`config.mk`:
```
export PLATFORM = ihp-sg13g2
export DESIGN_NAME = mult_div_unit
export DESIGN_NICKNAME = d
export VERILOG_FILES = /design/src/rtl/mult_div_unit.sv
export SDC_FILE = /design/constraint.sdc
export NUM_CORES = 1
export LEC_CHECK = 0
export BUFFER_PORTS_ARGS = -buffer_cell sg13g2_buf_2
export CORE_MARGIN = 22
export CORE_UTILIZATION = 40
export CTS_CLUSTER_DIAMETER = 120
export DETAILED_ROUTE_END_ITERATION = 16
export GPL_TIMING_DRIVEN = 0
export SLEW_MARGIN = 0
export SYNTH_ARGS = -nofsm -noshare
export SYNTH_HDL_FRONTEND = slang
export SYNTH_SLANG_ARGS = --single-unit
export TNS_END_PERCENT = 5
```
`constraint.sdc`:
```
create_clock -name clk_i -period 4.3 [get_ports clk_i]
set_input_delay 0.215 -clock clk_i [delete_from_list [all_inputs] [get_ports clk_i]]
set_output_delay 0.215 -clock clk_i [all_outputs]
set_load 0.03 [all_outputs]
```
`src/rtl/mult_div_unit.sv`:
```
// Multicycle signed multiply (Booth radix-2) / divide (restoring) unit.
// One step per cycle; HI/LO results are held until the next completion.
module mult_div_unit #(
    parameter int WIDTH = 32
) (
    input  logic             clk_i,
    input  logic             reset_i,
    input  logic             start_i,
    input  logic             op_i,
    input  logic [WIDTH-1:0] a_i,
    input  logic [WIDTH-1:0] b_i,
    output logic             busy_o,
    output logic             done_o,
    output logic             div_zero_o,
    output logic [WIDTH-1:0] hi_o,
    output logic [WIDTH-1:0] lo_o
);
    localparam int CW = $clog2(WIDTH);
    localparam int AW = 2 * WIDTH + 1;

    typedef enum logic [1:0] {S_IDLE, S_RUN, S_DONE} state_t;

    state_t           state_q, state_d;
    logic             op_q, sa_q, sb_q, dz_q;
    logic [CW-1:0]    cnt_q;
    logic [WIDTH-1:0] mcand_q, hi_q, lo_q, hi_d, lo_d;
    logic [AW-1:0]    acc_q, acc_d;

    logic [WIDTH-1:0] a_abs, b_abs, quo, rem;
    logic [WIDTH:0]   p_ext, m_ext, sum, r_shift, trial;
    logic             last_step, div_by_zero;

    assign a_abs       = a_i[WIDTH-1] ? -a_i : a_i;
    assign b_abs       = b_i[WIDTH-1] ? -b_i : b_i;
    assign div_by_zero = op_i && (b_i == '0);
    assign last_step   = (cnt_q == CW'(WIDTH - 1));

    // Booth: acc = {P_hi, P_lo, q-1}; the W+1-bit sum keeps the true sign for the shift.
    // Divide: acc = {R (W+1 bits), Q (W bits)}.
    always_comb begin
        acc_d   = acc_q;
        p_ext   = {acc_q[AW-1], acc_q[AW-1:WIDTH+1]};
        m_ext   = {mcand_q[WIDTH-1], mcand_q};
        sum     = p_ext;
        r_shift = {acc_q[2*WIDTH-1:WIDTH], acc_q[WIDTH-1]};
        trial   = r_shift - {1'b0, mcand_q};
        if (!op_q) begin
            case (acc_q[1:0])
                2'b01:   sum = p_ext + m_ext;
                2'b10:   sum = p_ext - m_ext;
                default: sum = p_ext;
            endcase
            acc_d = {sum, acc_q[WIDTH:1]};
        end else if (!trial[WIDTH]) begin
            acc_d = {trial, acc_q[WIDTH-2:0], 1'b1};
        end else begin
            acc_d = {r_shift, acc_q[WIDTH-2:0], 1'b0};
        end
    end

    always_comb begin
        quo = acc_d[WIDTH-1:0];
        rem = acc_d[2*WIDTH-1:WIDTH];
        if (!op_q) begin
            hi_d = acc_d[AW-1:WIDTH+1];
            lo_d = acc_d[WIDTH:1];
        end else begin
            hi_d = sa_q ? -rem : rem;
            lo_d = (sa_q ^ sb_q) ? -quo : quo;
        end
    end

    always_ff @(posedge clk_i) begin
        if (reset_i) begin
            state_q <= S_IDLE;
        end else begin
            state_q <= state_d;
        end
    end

    always_comb begin
        state_d = state_q;
        case (state_q)
            S_IDLE:  if (start_i) state_d = div_by_zero ? S_DONE : S_RUN;
            S_RUN:   if (last_step) state_d = S_DONE;
            S_DONE:  state_d = S_IDLE;
            default: state_d = S_IDLE;
        endcase
    end

    always_comb begin
        busy_o     = (state_q == S_RUN);
        done_o     = (state_q == S_DONE);
        div_zero_o = (state_q == S_DONE) && dz_q;
    end

    always_ff @(posedge clk_i) begin
        if (reset_i) begin
            op_q    <= 1'b0;
            sa_q    <= 1'b0;
            sb_q    <= 1'b0;
            dz_q    <= 1'b0;
            cnt_q   <= '0;
            mcand_q <= '0;
            acc_q   <= '0;
            hi_q    <= '0;
            lo_q    <= '0;
        end else begin
            case (state_q)
                S_IDLE: begin
                    if (start_i) begin
                        op_q    <= op_i;
                        sa_q    <= a_i[WIDTH-1];
                        sb_q    <= b_i[WIDTH-1];
                        dz_q    <= div_by_zero;
                        cnt_q   <= '0;
                        mcand_q <= op_i ? b_abs : a_i;
                        acc_q   <= op_i ? {{(WIDTH+1){1'b0}}, a_abs}
                                        : {{WIDTH{1'b0}}, b_i, 1'b0};
                    end
                end
                S_RUN: begin
                    acc_q <= acc_d;
                    cnt_q <= cnt_q + 1'b1;
                    if (last_step) begin
                        hi_q <= hi_d;
                        lo_q <= lo_d;
                    end
                end
                default: ;
            endcase
        end
    end

    assign hi_o = hi_q;
    assign lo_o = lo_q;

endmodule

```
==> flow_summary.ini, run 1 <==
[critical_path]
worst_setup_path_start_kind = flop
crit_path_max_fanout = 8
cp_data_required_time_ns = 4.48
cp_slowest_cell = nor4_2
arrival_ns = 4.39
cp_top_family = simple AND/OR/NAND/NOR gates
cpMostUsedCell = buf_2
cp.buffers_inverters = 9
critPathMaxStageDelay_ns = 0.21
timing_worst_setup_path_type = reg2reg
crit_path_end_kind = flop

[timing]
slew_viol_final = 0
hold_violations = 0
post-route-min-period_ns = 4.20
period_share_pct = 97.7
hold_ws_ns = 0.227
grt_setup_unrepaired = true
slew_headroom_pct = 83.7
drv_fanout = 1
clock_skew_ns = 0.0140
worstMarginPinSlew_ns = 0.408
clock.fmax_ghz = 0.238
finalSetupViolations = 0

[cells_and_area]
drive_above_1_share_pct = 10.7
antenna_cells = 0
area_delta_synth_final_pct = 21.6
multi_input_area_mm2 = 0.0223
layout_commonest_cell = buf_1
layout_common_cells = buf_1 (521), nor2_1 (360), a21oi_1 (351), nand2_1 (333), o21ai_1 (227)
seq_area_mm2 = 0.00843
fill_cells = 5311
post-route-cell-area_mm2 = 0.0416
fin_nets = 3579

[floorplan]
dieArea_mm2 = 0.113
num_tap_cells = 0
core_mm2 = 0.0851
die_w_um = 336
start_util_pct = 40.2
placement_rows = 77
die_h_um = 336
io_pins = 135

[global_route]
first_global_vias = 21132
grt_pass1_wl_um = 163000
grt_usage_pct = 12.9
grt_max_degree = 17
antenna_found_initial = 1
grt-ovfl-total = 0

[synth]
synthMuxAreaShare_pct = 2.17
synth.largest_area_cell = dfrbpq_1
ys_ff_latch = 172
synth_comb_area_leader = simple AND/OR/NAND/NOR gates
syn_inst = 2870
synth_simple_gate_area_share_pct = 30.0
synth_area_per_cell_um2 = 11.9
synth_top_area_share_pct = 24.6
syn-cell-area_mm2 = 0.0342
yosysWarnings = 1
synth_area_leaders = dfrbpq_1 (25%), a21oi_1 (9.5%), xnor2_1 (7.8%)
ys_seq_area_share_pct = 24.6
synth_cell_type_count = 36
synth_compound_gate_area_share_pct = 21.1
synthXorXnorAreaFrac_pct = 11.5

[clock_network]
hold_buffers = 0
clkSinkCount = 172
cts.path.max_buffers = 3
cts_buffers = 49
clk-insertion-delay-late_ns = 0.31
h-tree-depth = 5
clk_pin_slew_ns = 0.02
cts.root.buffer_cell = buf_16
cts_tree = built

[routing]
wl_metal2_um = 52900
firstDrtPassIters = 5
vias = 22857
viasPerCell = 6.49
routed-wl-metal3_um = 50600
drtIter0Drc = 1863
final_antenna_net_count = 0
drc = 0
avgRoutedWirePerCell_um = 32.7
wirelength_um = 115000
wl_metal4_um = 11400

[place]
io_buffers = 110
place_area_mm2 = 0.0379
place.gp.congestion = 0.530
hpwl_um = 93800

[pwr]
switchingPower_uw = 2080
comb_power_share_pct = 33.1
sequentialPowerShare_pct = 32.9
power.leakage_uw = 2.91
p_int_uw = 4830
ir_drop_mv = 5.56
power_density_mw_per_mm2 = 166
p_clk_share_pct = 34.0
sw_frac_of_total_pct = 30.1

[hold_path]
worstHoldPathType = in2reg

[status]
violations = max-fanout violations
status = finished, violations left

[run]
drv_cap = 0
==> cell type report <==
cell class                      count  area share, %
Clock buffer                       49           5.34
Clock inverter                     12          0.157
Multi-Input combinational cell   2251           53.7
Tie cell                          172           3.00
Inverter                           78           1.02
Sequential cell                   172           20.3
Buffer                            359           7.81
Timing Repair Buffer              428           8.75
==> path summary, 6_finish.rpt <==
check	from	endpoint	cells after the start	slack (ns)
hold / removal	a_i[1]	mcand_q[1]	5	0.23
setup reg to reg	mcand_q[10]	hi_o[31]	31	0.1
setup / recovery	mcand_q[10]	hi_o[31]	31	0.1
hold reg to reg	hi_o[20]	hi_o[20]	2	0.29
==> registers in the layout (all words and copies together), names as in the netlist <==
register / flops
cnt_q: 5
sa_q: 1
sb_q: 1
lo_o: 32
dz_q: 1
mcand_q: 32
state_q: 2
hi_o: 32
acc_q: 65
op_q: 1
==> synthesized netlist by cell type <==
cell and n:
or2_1 30, a21oi_1 360, nand2b_1 63, and2_1 38, a21o_1 41, mux2_1 41, o21ai_1 227, nor2b_1 74
inv_1 78, nor4_1 21, a22oi_1 53, buf_1 266, or3_1 22, and3_1 13, nor3_1 89, nor4_2 10
a21oi_2 3, nand2_2 1, dfrbpq_1 172, nand3b_1 14, nand2_1 339, and4_1 12, buf_8 12, xor2_1 85
xnor2_1 185, tiehi 1, nand4_1 30, nand3_1 64, nand2b_2 1, a221oi_1 51, nor2_1 363, nor2b_2 2
buf_2 52, or4_1 14, nor3_2 5, buf_4 38
==> layer usage <==
layer,global-route usage [%],up-vias,share of wire (%)
Metal4,1.49,32,9.9
Metal5,0,-,0.23
Metal1,-,10870,-
Metal2,30.7,10650,46
Metal3,20.7,1305,44
==> per-stage QoR <==
| step | setup TNS (ns) | std cells | total power, uW | util [%] | worst slack (ns) |
|---|---|---|---|---|---|
| 2_1_floorplan | 0 | 3041 | 3720 | - | 0.766 |
| 4_1_cts | 0 | 3461 | 6720 | 47.8 | 0.00352 |
| 6_report | 0 | 3521 | 6920 | 48.9 | 0.0973 |
| 5_1_grt | -0.213 | 3521 | 7160 | 48.9 | -0.0613 |
| 3_5_place_dp | -12.86 | 3344 | 4300 | 44.5 | -0.895 |
| 3_3_place_gp | 0 | 3151 | 4210 | 42.8 | 0.0227 |
==> power groups by stage <==
| stage | logic, uW | clock network (uW) | registers, uW |
|---|---|---|---|
| final | 2290 | 2350 | 2280 |
| after global routing | 2460 | 2420 | 2280 |
| after CTS | 2100 | 2340 | 2280 |
| after detailed placement | 2010 | 0 | 2290 |
| after global placement | 1920 | 0 | 2290 |
| after floorplan | 1430 | 0 | 2290 |
==> worst reg2reg max path, delay by kind of cell (launching register included) <==
family                    cells  stage delay (ns)
AOI/OAI and AO/OA             7             1.03
xor gates and xnor gates      3             0.38
buffers and inverters         9             0.99
DFF                           1             0.18
muxes                         1             0.13
and+or+nand+nor              11             1.38
==> timing repair <==
action | 4_1_cts | 5_1_grt
endpoints found under the setup margin | 44 | 42
resized for setup | 37 | 89
pin swaps | 21 | 68
setup buffers | 58 | 71
cloned | 0 | 0
==> cell families after synthesis <==
logic type	after synthesis
other	1
DFF	172
AOI/OAI and AO/OA	735
buffers and inverters	446
xor gates and xnor gates	270
muxes	41
and+or+nand+nor	1205
Power figures use the tool's default switching activity.
==> run 2: changes to the inputs <==
--- a/config.mk
+++ b/config.mk
@@ -8,6 +8,7 @@
 export BUFFER_PORTS_ARGS = -buffer_cell sg13g2_buf_2
 export CORE_MARGIN = 22
 export CORE_UTILIZATION = 40
+export CTS_BUF_LIST = sg13g2_buf_8
 export CTS_CLUSTER_DIAMETER = 120
 export DETAILED_ROUTE_END_ITERATION = 16
 export GPL_TIMING_DRIVEN = 0
==> run 2 against run 1 <==
Against the previous run: the flow still finishes with violations (max-fanout violations); clock power is 41% lower; register-to-register slack got worse by 0.02 ns; cell area is 3.1% lower; sequential power about the same; fmax shrank 0.57%; hold slack worse by 0.022 ns; first-iteration DRC count fell by 3.0%; count of clock-buffer cells in the layout unchanged; total power down 15%; critical endpoint unchanged; largest cell class unchanged.
==> flow_summary.ini, run 2 (synthesis results as in run 1) <==
[timing]
slew_viol_final = 0
clock_skew_ns = 0.0174
drv_fanout = 1
hold_violations = 0
clock.fmax_ghz = 0.237
slew_headroom_pct = 83.3
period_share_pct = 98.3
finalSetupViolations = 0
worstMarginPinSlew_ns = 0.419
finalWorstSetupSlack_ns = 0.0732
hold_ws_ns = 0.205
post-route-min-period_ns = 4.23
grt_setup_unrepaired = true

[floorplan]
die_w_um = 336
die_h_um = 336
start_util_pct = 40.2
dieArea_mm2 = 0.113
io_pins = 135
num_tap_cells = 0
core_mm2 = 0.0851
placement_rows = 77

[pwr]
power.leakage_uw = 2.95
power_density_mw_per_mm2 = 146
ir_drop_mv = 5.48

[critical_path]
timing_worst_setup_path_type = reg2reg
crit_path_max_fanout = 8
worst-path-stages = 32
cp-startpoint = acc_q[0]
crit_path_end_kind = flop
endpoint = hi_o[31]
r2r_end = hi_o[31]
critPathMaxStageDelay_ns = 0.19
timing.rr.start = acc_q[0]
arrival_ns = 4.44
ff2ff_setup_slack_ns = 0.07
ff2ff_path_depth = 32
cp_top_family = simple AND/OR/NAND/NOR gates
cp_data_required_time_ns = 4.51
worst_setup_path_start_kind = flop
cp_slowest_cell = xnor2_1
cp.buffers_inverters = 10

[cells_and_area]
stdcell_count = 3499
multi_input_area_mm2 = 0.0223
area_delta_synth_final_pct = 17.9
fill_cells = 5417
fin_nets = 3557
layout_common_cells = buf_1 (501), nor2_1 (359), a21oi_1 (351), nand2_1 (335), o21ai_1 (227)
largest_register_ffs = 65
antenna_cells = 0
drive_above_1_share_pct = 10.5
layout_commonest_cell = buf_1
seq_area_mm2 = 0.00843
regMostFlops = acc_q
post-route-util_pct = 47.4

[clock_network]
cts.path.max_buffers = 3
clkSinkCount = 172
cts_buffers = 49
cts_tree = built
hold_buffers = 0
h-tree-depth = 5
clk_pin_slew_ns = 0.03
clk-insertion-delay-late_ns = 0.33
cts.root.buffer_cell = buf_8

[status]
status = finished, violations left
violations = max-fanout violations

[routing]
wl_metal4_um = 11100
firstDrtPassIters = 5
viasPerCell = 6.45
routed-wl-metal3_um = 50400
drc = 0
final_antenna_net_count = 0
drtIter0Drc = 1807
wirelength_um = 114000
wl_metal2_um = 52300
avgRoutedWirePerCell_um = 32.6
vias = 22578

[hold_path]
worstHoldPathType = in2reg
holdCritStartpoint = a_i[1]

[place]
hpwl_um = 93800
io_buffers = 110
pre_cts_ws_ns = -0.895
place_inst = 3344
place.gp.congestion = 0.530

[global_route]
grt-ovfl-total = 0
grt_usage_pct = 12.8
first_global_vias = 21052
grt_max_degree = 17
antenna_found_initial = 1
grt_pass1_wl_um = 162000

[run]
drv_cap = 0
==> run 2: cell types whose count changed in the layout (fill, tap and decap cells not counted), sizes merged <==
cell and change:
buf -22
==> run 2: power by group <==
| part | switching [uW] | internal [uW] |
|---|---|---|
| Combinational | 1360 | 880 |
| Clock | 546 | 844 |
| Sequential | 13.6 | 2260 |
==> run 2: final cells by class <==
cell class                      instances  share of cell area [%]
Clock buffer                           49                    2.87
Inverter                               78                    1.05
Multi-Input combinational cell       2251                    55.3
Tie cell                              172                    3.09
Buffer                                361                    8.11
Timing Repair Buffer                  404                    8.51
Clock inverter                         12                   0.162
Sequential cell                       172                    20.9
==> run 2: worst reg2reg max path: cells and delay by family, from the launching register on <==
kind	cells	stage delay, ns
AND/OR/NAND/NOR	17	2.16
buffers and inverters	10	1.03
AO/OA/AOI/OAI	3	0.40
XOR/XNOR	1	0.19
flip-flops	1	0.18
multiplexers	1	0.16
==> run 2: worst min path at each step <==
stage | end | slack, ns | depth (start not counted)
6_report | mcand_q[1] | 0.21 | 5
5_1_grt | mcand_q[1] | 0.18 | 5
4_1_cts | mcand_q[1] | 0.17 | 5
3_5_place_dp | hi_o[0] | 0.29 | 2
3_3_place_gp | hi_o[18] | 0.29 | 2
2_1_floorplan | cnt_q[3] | 0.31 | 2
==> run 2: repair_timing <==
item,in CTS,in global routing
cloned,0,0
resized for setup,39,82
endpoints found under the setup margin,46,41
pin swaps,22,61
setup buffers,48,57
==> run 2: routing by layer <==
| metal | part of all wire [%] | global-route usage [%] |
|---|---|---|
| Metal3 | 44 | 20.6 |
| Metal2 | 46 | 30.2 |
| Metal5 | 0.22 | 0 |
| Metal4 | 9.7 | 1.65 |
==> run 2: metrics by stage <==
step           instance area [um2]  power (uW)  TNS [ns]
3_5_place_dp                 37900        4300    -12.86
2_1_floorplan                35500        3720         0
5_1_grt                      40300        6140    -0.189
6_report                     40300        5900         0
3_3_place_gp                 36500        4210         0
4_1_cts                      39600        5740         0
